`src/rtl/serial_incrementer_if.sv`:
```
// Start/busy/done handshake and operand/result bus of the bit-serial incrementer.
interface serial_incrementer_if #(parameter int WIDTH = 8);
  logic             start;
  logic [WIDTH-1:0] A;
  logic             busy;
  logic             done;
  logic [WIDTH-1:0] Y;
  logic             Cout;

  modport master (output start, A, input busy, done, Y, Cout);
  modport slave  (input start, A, output busy, done, Y, Cout);
endinterface

```
`src/rtl/serial_incrementer.sv`:
```
// Bit-serial A+1: one bit-slice per clock, LSB first, ripple carry seeded at 1.
// Optional macro SERIAL_INC_EARLY_EXIT_EN: finish as soon as the carry dies out.
module serial_incrementer #(
  parameter int WIDTH = 8
) (
  input  logic                clk,
  input  logic                rst,
  serial_incrementer_if.slave bus
);
  localparam int IW = (WIDTH > 1) ? $clog2(WIDTH) : 1;

  typedef enum logic [1:0] {IDLE, RUN, DONE} state_t;

  state_t           state, state_nxt;
  logic [WIDTH-1:0] a_q, a_nxt;
  logic [WIDTH-1:0] y_q, y_nxt;
  logic             cout_q, cout_nxt;
  logic             carry_q, carry_nxt;
  logic [IW-1:0]    idx, idx_nxt;
  logic             busy_q, done_q;
  logic             bit_carry;
  logic             last;

  always_ff @(posedge clk or posedge rst) begin
    if (rst) begin
      state   <= IDLE;
      a_q     <= '0;
      y_q     <= '0;
      cout_q  <= 1'b0;
      carry_q <= 1'b0;
      idx     <= '0;
      busy_q  <= 1'b0;
      done_q  <= 1'b0;
    end else begin
      state   <= state_nxt;
      a_q     <= a_nxt;
      y_q     <= y_nxt;
      cout_q  <= cout_nxt;
      carry_q <= carry_nxt;
      idx     <= idx_nxt;
      // Handshake outputs are flops decoded from the next state, not from state.
      busy_q  <= (state_nxt == RUN);
      done_q  <= (state_nxt == DONE);
    end
  end

  always_comb begin
    state_nxt = state;
    a_nxt     = a_q;
    y_nxt     = y_q;
    cout_nxt  = cout_q;
    carry_nxt = carry_q;
    idx_nxt   = idx;
    bit_carry = a_q[idx] & carry_q;
    last      = (idx == IW'(WIDTH - 1));
    case (state)
      IDLE: begin
        if (bus.start) begin
          state_nxt = RUN;
          a_nxt     = bus.A;
          carry_nxt = 1'b1;
          idx_nxt   = '0;
          y_nxt     = '0;
          cout_nxt  = 1'b0;
        end
      end
      RUN: begin
        y_nxt[idx] = a_q[idx] ^ carry_q;
        carry_nxt  = bit_carry;
        idx_nxt    = idx + 1'b1;
        if (last) begin
          state_nxt = DONE;
          cout_nxt  = bit_carry;
          idx_nxt   = '0;
        end
`ifdef SERIAL_INC_EARLY_EXIT_EN
        else if (!bit_carry) begin
          // Carry is dead: the remaining upper bits pass through unchanged.
          for (int j = 0; j < WIDTH; j++)
            if (j > int'(idx)) y_nxt[j] = a_q[j];
          state_nxt = DONE;
          cout_nxt  = 1'b0;
          idx_nxt   = '0;
        end
`endif
      end
      DONE:    state_nxt = IDLE;
      default: state_nxt = IDLE;
    endcase
  end

  assign bus.busy = busy_q;
  assign bus.done = done_q;
  assign bus.Y    = y_q;
  assign bus.Cout = cout_q;
endmodule
```
`src/flat_wrapper.sv`:
```
// flat-port wrapper written by rule: the top's interface ports become plain ports
module serial_incrementer_flat 
#(
  parameter int WIDTH = 8
)
  (clk, rst, bus_start, bus_A, bus_busy, bus_done, bus_Y, bus_Cout);
  serial_incrementer_if #(.WIDTH(WIDTH)) bus_i ();
  input  logic clk;
  input  logic rst;
  input wire logic [$bits(bus_i.start)-1:0] bus_start;
  input wire logic [$bits(bus_i.A)-1:0] bus_A;
  output wire logic [$bits(bus_i.busy)-1:0] bus_busy;
  output wire logic [$bits(bus_i.done)-1:0] bus_done;
  output wire logic [$bits(bus_i.Y)-1:0] bus_Y;
  output wire logic [$bits(bus_i.Cout)-1:0] bus_Cout;
  assign bus_i.start = bus_start;
  assign bus_i.A = bus_A;
  assign bus_busy = bus_i.busy;
  assign bus_done = bus_i.done;
  assign bus_Y = bus_i.Y;
  assign bus_Cout = bus_i.Cout;
  serial_incrementer #(.WIDTH(WIDTH)) u_core (.clk(clk), .rst(rst), .bus(bus_i));
endmodule
```
`config.mk`:
```
export PLATFORM = ihp-sg13g2
export DESIGN_NAME = serial_incrementer_flat
export DESIGN_NICKNAME = d
export VERILOG_FILES = /design/src/rtl/serial_incrementer_if.sv /design/src/rtl/serial_incrementer.sv /design/src/flat_wrapper.sv
export SDC_FILE = /design/constraint.sdc
export NUM_CORES = 1
export LEC_CHECK = 0
export BUFFER_PORTS_ARGS = -buffer_cell sg13g2_buf_2
export CAP_MARGIN = 15
export CORE_MARGIN = 18
export CORE_UTILIZATION = 35
export CTS_BUF_LIST = sg13g2_buf_4
export CTS_CLUSTER_DIAMETER = 120
export CTS_CLUSTER_SIZE = 6
export DETAILED_ROUTE_END_ITERATION = 8
export HOLD_SLACK_MARGIN = 0.02
export PLACE_DENSITY = 0.58
export SYNTH_ARGS = -nofsm -noshare
export SYNTH_HDL_FRONTEND = slang
export SYNTH_SLANG_ARGS = --single-unit
export TNS_END_PERCENT = 10
```
`constraint.sdc`:
```
create_clock -name clk -period 1.1 [get_ports clk]
set_input_delay 0.165 -clock clk [delete_from_list [all_inputs] [get_ports clk]]
set_output_delay 0.165 -clock clk [all_outputs]
set_load 0.005 [all_outputs]
```
==> results.yml, run 1 <==
run_status:
  outcome: "finished, final reports clean"
timing:
  relSlewSlack_pct: 90.9
  hold_violations: 0
  finClkSkew_ns: 0.00384
  min_period_over_period_pct: 90.4
  drv_fanout: 0
  worst_slew_pin_slew_ns: 0.229
  slew_violations: 0
  setup_ws_ns: 0.106
  setup_viol: 0
  tns_ns: 0
  min_period_ns: 0.994
  timing.fmax_mhz: 1010
  rsz0062_at_grt: "no"
worst_setup_path:
  r2r_slack_ns: 0.11
  crit_arrival_ns: 1.07
  cp-end-kind: "flop"
  path_class: "flop to flop"
  path_max_fanout: 6
  cp-start-kind: "flop"
  crit_required_ns: 1.17
floorplanning:
  fp.dieArea_um2: 12600
  die_w_um: 112
  die_h_um: 112
  taps: 0
  start_util_pct: 37.4
  coreArea_um2: 5450
  rows: 19
  ios: 22
placement:
  port_buffers: 21
  hpwl_um: 2860
  place.gp.congestion: 0.477
  dp_worst_setup_slack_ns: 0.126
synth:
  ys_seq_elements: 23
  yosys_warnings: 1
  seq_area_frac_synth_pct: 55.4
  syn_nets: 118
  syn_area_um2: 2040
  syn_inst: 107
  syn_area_per_cell_um2: 19.0
  yosysUniqueCellTypes: 21
drt:
  vias: 852
  avgViaCountPerCell: 6.00
  antenna_left: 0
  drt-pass1-iter-count: 4
  first_iter_violations: 72
  wl_per_cell_um: 25.0
  finalWirelength_um: 3540
  drc: 0
flow_run:
  max_cap_viol_count: 0
clocking:
  ctsResizeCount: 0
  cts_max_path_buffers: 2
  clock-sinks: 23
  insertion_delay_ns: 0.19
  clk_pin_slew_worst_paths_ns: 0.04
  numCtsBuffers: 5
  cts-root-buf: "buf_4"
  htreeDepth: 2
  cts_tree: "built"
  cts_setup_buffers: 0
  cts_hold_buf: 0
cells_and_area:
  fillers: 348
  diodes: 0
  layout_common_cells: "dfrbpq_1 (23), buf_2 (22), o21ai_1 (12), buf_1 (12)"
  final_nets: 154
  drive_gt1_share_pct: 20.4
  layout_commonest_cell: "dfrbpq_1"
  synthToLayoutAreaGrowth_pct: 15.5
power_and_ir_drop:
  power_density_nw_per_um2: 1380
  peakVddDrop_mv: 7.06
  leakage_nw: 201
grt:
  grt_util_all_layers_pct: 4.28
  antenna_found_initial: 0
  grt_pass1_wl_um: 5850
  grt.overflow.total: 0
  grt_pass1_vias: 927
  grt_max_degree: 9
min_path:
  hold_path_class: "input port to flop"
## cells in the mapped netlist (all sizes together)
library cell / instances / share of area [%]
xnor2: 2 / 1.4
buf: 5 / 2.4
dfrbpq: 23 / 55
nand2b: 7 / 3.1
nor3: 1 / 0.45
mux4: 2 / 3.7
nand3: 10 / 4.5
a21oi: 1 / 0.45
and3: 1 / 0.62
nand2: 7 / 2.5
a22oi: 3 / 1.6
mux2: 10 / 8.9
nor2b: 5 / 2.6
and4: 2 / 1.4
nor2: 3 / 1.1
o21ai: 12 / 5.3
inv: 9 / 2.4
nand4: 4 / 2.1
## routing by layer
layer   wire length, um  global-route usage (%)  up-vias
Metal4               68                       0        0
Metal3             1610                    6.93        6
Metal1                -                       -      468
Metal5                0                       0        -
Metal2             1870                    10.7      378
## kinds of logic (layout without fill, tap and decap cells)
kind of cell	Yosys count	in the layout	share of synthesized area, %
buf+inv	14	49	4.81
xor+xnor	2	2	1.43
simple gates	40	40	18.4
flops	23	23	55.4
compound gates	16	16	7.39
mux	12	12	12.7
## sequential cells by signal, indices dropped and copies added (netlist names)
register,count
u_core.a_q,8
u_core.bus.Y,8
u_core.idx,3
u_core.bus.Cout,1
u_core.bus.done,1
u_core.carry_q,1
u_core.state,1
## worst max-delay path: stages, from the launching register on
cell,delay [ns]
dfrbpq_1,0.27
mux4_1,0.29
xnor2_1,0.17
nand2b_1,0.12
o21ai_1,0.04
## area by class of cell
cell class	count	area [um^2]	area share [%]
Clock buffer	5	72.6	3.09
Timing Repair Buffer	34	287	12.2
Multi-Input combinational cell	70	811	34.5
Clock inverter	1	5.44	0.231
Inverter	9	49.0	2.08
Sequential cell	23	1130	47.9
## power by group
part / switching (mW) / internal (mW)
Clock: 0.171 / 0.170
Combinational: 0.490 / 0.584
Sequential: 0.199 / 1.64
Total: 0.860 / 2.39
## path summary, 6_finish.rpt
| check | start | endpoint | cells past startpoint |
|---|---|---|---|
| worst min-delay path | bus_A[0] | u_core.a_q[0] | 2 |
| worst max register to register | u_core.idx[0] | u_core.bus.Y[1] | 4 |
| min in group asynchronous | rst | u_core.carry_q | 2 |
| worst min register to register | u_core.bus.Y[4] | u_core.bus.Y[4] | 2 |
| max in group asynchronous | rst | u_core.bus.Y[0] | 3 |
| worst max-delay path | u_core.idx[0] | u_core.bus.Y[1] | 4 |
## metrics by stage
stage / total power, mW / std cells / area, um^2 / util, % / hold slack, ns
after CTS: 3.28 / 142 / 2350 / 43.2 / 0.156
after floorplan: 2.61 / 107 / 2040 / - / 0.275
after detailed placement: 2.94 / 136 / 2270 / 41.7 / 0.281
after global placement: 2.90 / 136 / 2270 / 41.7 / 0.279
after global routing: 3.48 / 142 / 2350 / 43.2 / 0.151
final: 3.25 / 142 / 2350 / 43.2 / 0.163
Note: power is estimated with default switching activity, not from simulation.
==> inputs of run 2 (changes only) <==
Settings changed: REMOVE_ABC_BUFFERS from default to 1.
==> run 2 against run 1 <==
Against the previous run: maximum frequency rose by 3.7%; sequential cell count unchanged; worst hold slack got worse by 0.0034 ns; global-route usage down 0.20 points; routed wire length down 6.4%; clock power grew 1%; combinational power decreased by 4%; count of clock-buffer cells in the layout is the same; core utilization decreased by 0.10 points; design area shrank 0.23%; largest cell class unchanged; highest routed layer unchanged.
==> results.yml, run 2 (synthesized netlist as in run 1, its figures left out) <==
min_path:
  hold_path_class: "input port to flop"
  worstHoldEndpoint: "u_core.a_q[2]"
  min_from: "bus_A[2]"
  hold_depth: 2
timing:
  worst_slew_pin_slew_ns: 0.234
  relSlewSlack_pct: 90.7
  rsz0062_at_grt: "no"
  min_period_over_period_pct: 87.2
  min_period_ns: 0.959
  setup_ws_ns: 0.141
  hold_violations: 0
  timing.fmax_mhz: 1040
  drv_fanout: 0
  finClkSkew_ns: 0.00540
  slew_violations: 0
  setup_viol: 0
  tns_ns: 0
clocking:
  numCtsBuffers: 5
  clock-sinks: 23
  ctsResizeCount: 0
  clk_pin_slew_worst_paths_ns: 0.05
  insertion_delay_ns: 0.19
  cts_hold_buf: 0
  cts_tree: "built"
  cts_setup_buffers: 0
  cts_max_path_buffers: 2
  htreeDepth: 2
  cts-root-buf: "buf_4"
cells_and_area:
  drive_gt1_share_pct: 21.3
  diodes: 0
  layout_common_cells: "buf_2 (22), dfrbpq_1 (22), o21ai_1 (12), buf_1 (11)"
  synthToLayoutAreaGrowth_pct: 15.2
  final_nets: 153
power_and_ir_drop:
  leakage_nw: 202
  peakVddDrop_mv: 6.36
  power_mw: 3.23
  power_density_nw_per_um2: 1380
drt:
  wl_per_cell_um: 23.5
  antenna_left: 0
  finalWirelength_um: 3320
  first_iter_violations: 57
  drt-pass1-iter-count: 4
  vias: 869
  avgViaCountPerCell: 6.16
  drc: 0
worst_setup_path:
  critPathLaunch: "u_core.idx[0]"
  crit_chain: "mux4_1 > xnor2_1 > nand2b_1 > o21ai_1"
  worst-path-stages: 4
  cp-end-kind: "flop"
  reg2reg_to: "u_core.bus.Y[1]"
  critPathTopFamily: "multiplexers"
  worstReg2RegStart: "u_core.idx[0]"
  r2r_slack_ns: 0.14
  reg2regPathDepth: 4
  slowest_stage: "mux4_1"
  cpPeakStageDelay_ns: 0.27
  worst-path-buf-inv: 0
  crit_arrival_ns: 1.03
  cp-start-kind: "flop"
  crit_required_ns: 1.17
  path_class: "flop to flop"
  path_max_fanout: 8
grt:
  grt_pass1_wl_um: 5540
  grt_pass1_vias: 929
  antenna_found_initial: 0
  grt_max_degree: 9
  grt_util_all_layers_pct: 4.09
  grt.overflow.total: 0
floorplanning:
  rows: 19
  ios: 22
  taps: 0
  die_w_um: 112
  coreArea_um2: 5450
  fp.dieArea_um2: 12600
  start_util_pct: 37.4
  die_h_um: 112
placement:
  place.gp.congestion: 0.469
  hpwl_um: 2630
  dp_worst_setup_slack_ns: 0.0928
  port_buffers: 21
run_status:
  outcome: "finished, final reports clean"
flow_run:
  max_cap_viol_count: 0
run 2: changes by cell type in the layout (fill, tap and decap cells not counted):
cell,before,now
buf_1,12,11
dfrbpq_1,23,22
dfrbpq_2,0,1
run 2: how the worst max path moves through the flow:
stage	slack (ns)	endpoint
2_1_floorplan	0.12	u_core.bus.Y[1]
6_report	0.14	u_core.bus.Y[1]
5_1_grt	0.04	u_core.bus.Y[3]
3_5_place_dp	0.09	u_core.bus.Y[1]
3_3_place_gp	0.13	u_core.bus.Y[7]
4_1_cts	0.07	u_core.bus.Y[1]
run 2: final cells by class:
type / count / area, um^2
clock buffer: 5 / 72.6
clock inverter: 1 / 5.44
fill: 347 / 3100
inverter: 9 / 49.0
multi-input combinational: 70 / 811
sequential: 23 / 1130
timing repair buffer: 33 / 279
run 2: per-layer routing:
layer   vias to the layer above  wire length [um]  track usage, %
Metal1                      461                 -               -
Metal5                        -                 0               0
Metal3                       16              1620            6.93
Metal2                      392              1600            9.74
Metal4                        0                92               0
run 2: power by group:
part / switching (mW) / total, mW / internal [mW]
clock network: 0.174 / 0.345 / 0.170
registers: 0.211 / 1.86 / 1.64
logic: 0.451 / 1.03 / 0.579
run 2: through the flow:
step / utilization [%] / instance area (um^2) / cells / hold slack [ns]
finish: 43.1 / 2350 / 141 / 0.160
detailed placement: 41.6 / 2270 / 135 / 0.282
global route: 43.1 / 2350 / 141 / 0.143
CTS: 43.0 / 2340 / 141 / 0.148
floorplan: - / 1990 / 102 / 0.275
global placement: 41.6 / 2270 / 135 / 0.278
==> inputs of run 3 (changes only) <==
Settings changed: CORE_ASPECT_RATIO from default to 1.25.
==> run 3 against run 2 <==
Against the previous run: cell count unchanged; critical path depth is the same; worst setup slack got worse by 0.057 ns; first-iteration DRC count down 60%; highest routed layer is now Metal5; routed wire length up 6.2%; count of clock-buffer cells in the layout stayed put; maximum frequency is 5.7% lower.
==> results.yml, run 3 (synthesized netlist as in run 1, its figures left out) <==
run_status:
  outcome: "finished, final reports clean"
floorplanning:
  fp.dieArea_um2: 12600
  coreArea_um2: 5630
  ios: 22
  taps: 0
  start_util_pct: 36.2
  rows: 22
  die_h_um: 121
  die_w_um: 104
worst_setup_path:
  critPathLaunch: "u_core.idx[0]"
  path_class: "flop to flop"
  path_max_fanout: 6
  reg2regPathDepth: 4
  crit_arrival_ns: 1.08
  r2r_slack_ns: 0.08
  crit_path_end: "u_core.bus.Y[7]"
  cp-end-kind: "flop"
  cp-start-kind: "flop"
  worstReg2RegStart: "u_core.idx[0]"
  reg2reg_to: "u_core.bus.Y[7]"
  crit_required_ns: 1.16
drt:
  finalWirelength_um: 3520
  avgViaCountPerCell: 6.28
  vias: 886
  drc: 0
  antenna_left: 0
  drt-pass1-iter-count: 4
  wl_per_cell_um: 25.0
  first_iter_violations: 23
cells_and_area:
  fillers: 349
  synthToLayoutAreaGrowth_pct: 15.2
  layout_common_cells: "dfrbpq_1 (23), buf_2 (21), o21ai_1 (12), buf_1 (12)"
  layout_commonest_cell: "dfrbpq_1"
  drive_gt1_share_pct: 20.6
  diodes: 0
  final_nets: 153
timing:
  hold_violations: 0
  drv_fanout: 0
  slew_violations: 0
  relSlewSlack_pct: 91.1
  worst_slew_pin_slew_ns: 0.223
  rsz0062_at_grt: "no"
  finClkSkew_ns: 0.0101
  min_period_over_period_pct: 92.4
  tns_ns: 0
  min_period_ns: 1.02
  setup_viol: 0
  timing.fmax_mhz: 984
placement:
  place.gp.congestion: 0.486
  hpwl_um: 2750
  port_buffers: 21
clocking:
  cts-root-buf: "buf_4"
  numCtsBuffers: 5
  htreeDepth: 2
  cts_tree: "built"
  cts_max_path_buffers: 2
  insertion_delay_ns: 0.20
  cts_setup_buffers: 0
  cts_hold_buf: 0
  clk_pin_slew_worst_paths_ns: 0.05
  clock-sinks: 23
power_and_ir_drop:
  leakage_nw: 215
  power_mw: 3.27
  peakVddDrop_mv: 11.6
  power_density_nw_per_um2: 1390
grt:
  grt_max_degree: 9
  grt.overflow.total: 0
  antenna_found_initial: 0
  grt_pass1_vias: 915
  grt_util_all_layers_pct: 4.27
  grt_pass1_wl_um: 5670
min_path:
  hold_path_class: "input port to flop"
flow_run:
  max_cap_viol_count: 0
## run 3: changes by cell type in the layout (fill, tap and decap cells not counted)
| cell | change |
|---|---|
| buf_1 | +1 |
| buf_2 | -1 |
| dfrbpq_1 | +1 |
| dfrbpq_2 | -1 |
| nor2_1 | -1 |
| nor2_2 | +1 |
## run 3: layout make-up
cell class / count / area, um^2 / area share, %
sequential: 23 / 1130 / 48.0
multi-input combinational: 70 / 815 / 34.7
timing repair buffer: 33 / 278 / 11.8
clock buffer: 5 / 72.6 / 3.09
inverter: 9 / 49.0 / 2.09
clock inverter: 1 / 5.44 / 0.232
## run 3: worst min-delay path by stage
stage,startpoint,to,slack (ns),cells after the start
3_5_place_dp,u_core.bus.Y[5],u_core.bus.Y[5],0.28,2
4_1_cts,bus_A[3],u_core.a_q[3],0.16,2
3_3_place_gp,u_core.bus.Y[2],u_core.bus.Y[2],0.28,2
5_1_grt,bus_A[3],u_core.a_q[3],0.15,2
2_1_floorplan,u_core.bus.Y[0],u_core.bus.Y[0],0.27,2
6_report,bus_A[3],u_core.a_q[3],0.16,2
## run 3: critical path: stages (launching register included)
cell and delay [ns]:
dfrbpq_1 0.28, mux4_1 0.30, xnor2_1 0.15, nand2b_1 0.12
o21ai_1 0.04
## run 3: layer usage
metal	share of wire, %	global-route usage (%)	routed length [um]	up-vias
Metal3	43	6.38	1530	12
Metal2	56	11.4	1960	411
Metal1	-	-	-	461
Metal5	0.31	0	11	-
Metal4	0.77	0	27	2
## run 3: power by group
part,internal (mW),switching (mW)
logic,0.581,0.482
clock network,0.170,0.184
registers,1.64,0.208
total,2.39,0.875
## run 3: stage by stage
stage / worst slack [ns] / cell area (um^2) / cells / hold WS [ns] / util [%]
2_1_floorplan: 0.121 / 1990 / 102 / 0.275 / -
3_3_place_gp: 0.121 / 2260 / 135 / 0.275 / 40.2
3_5_place_dp: 0.104 / 2260 / 135 / 0.279 / 40.2
4_1_cts: 0.0826 / 2340 / 141 / 0.155 / 41.6
5_1_grt: 0.00789 / 2350 / 141 / 0.153 / 41.7
6_report: 0.0839 / 2350 / 141 / 0.159 / 41.7
## run 3: repair_timing
item                                   4_1_cts  5_1_grt
resized for setup                            0        1
setup endpoints to repair                    0        1
endpoints found under the hold margin        0        0
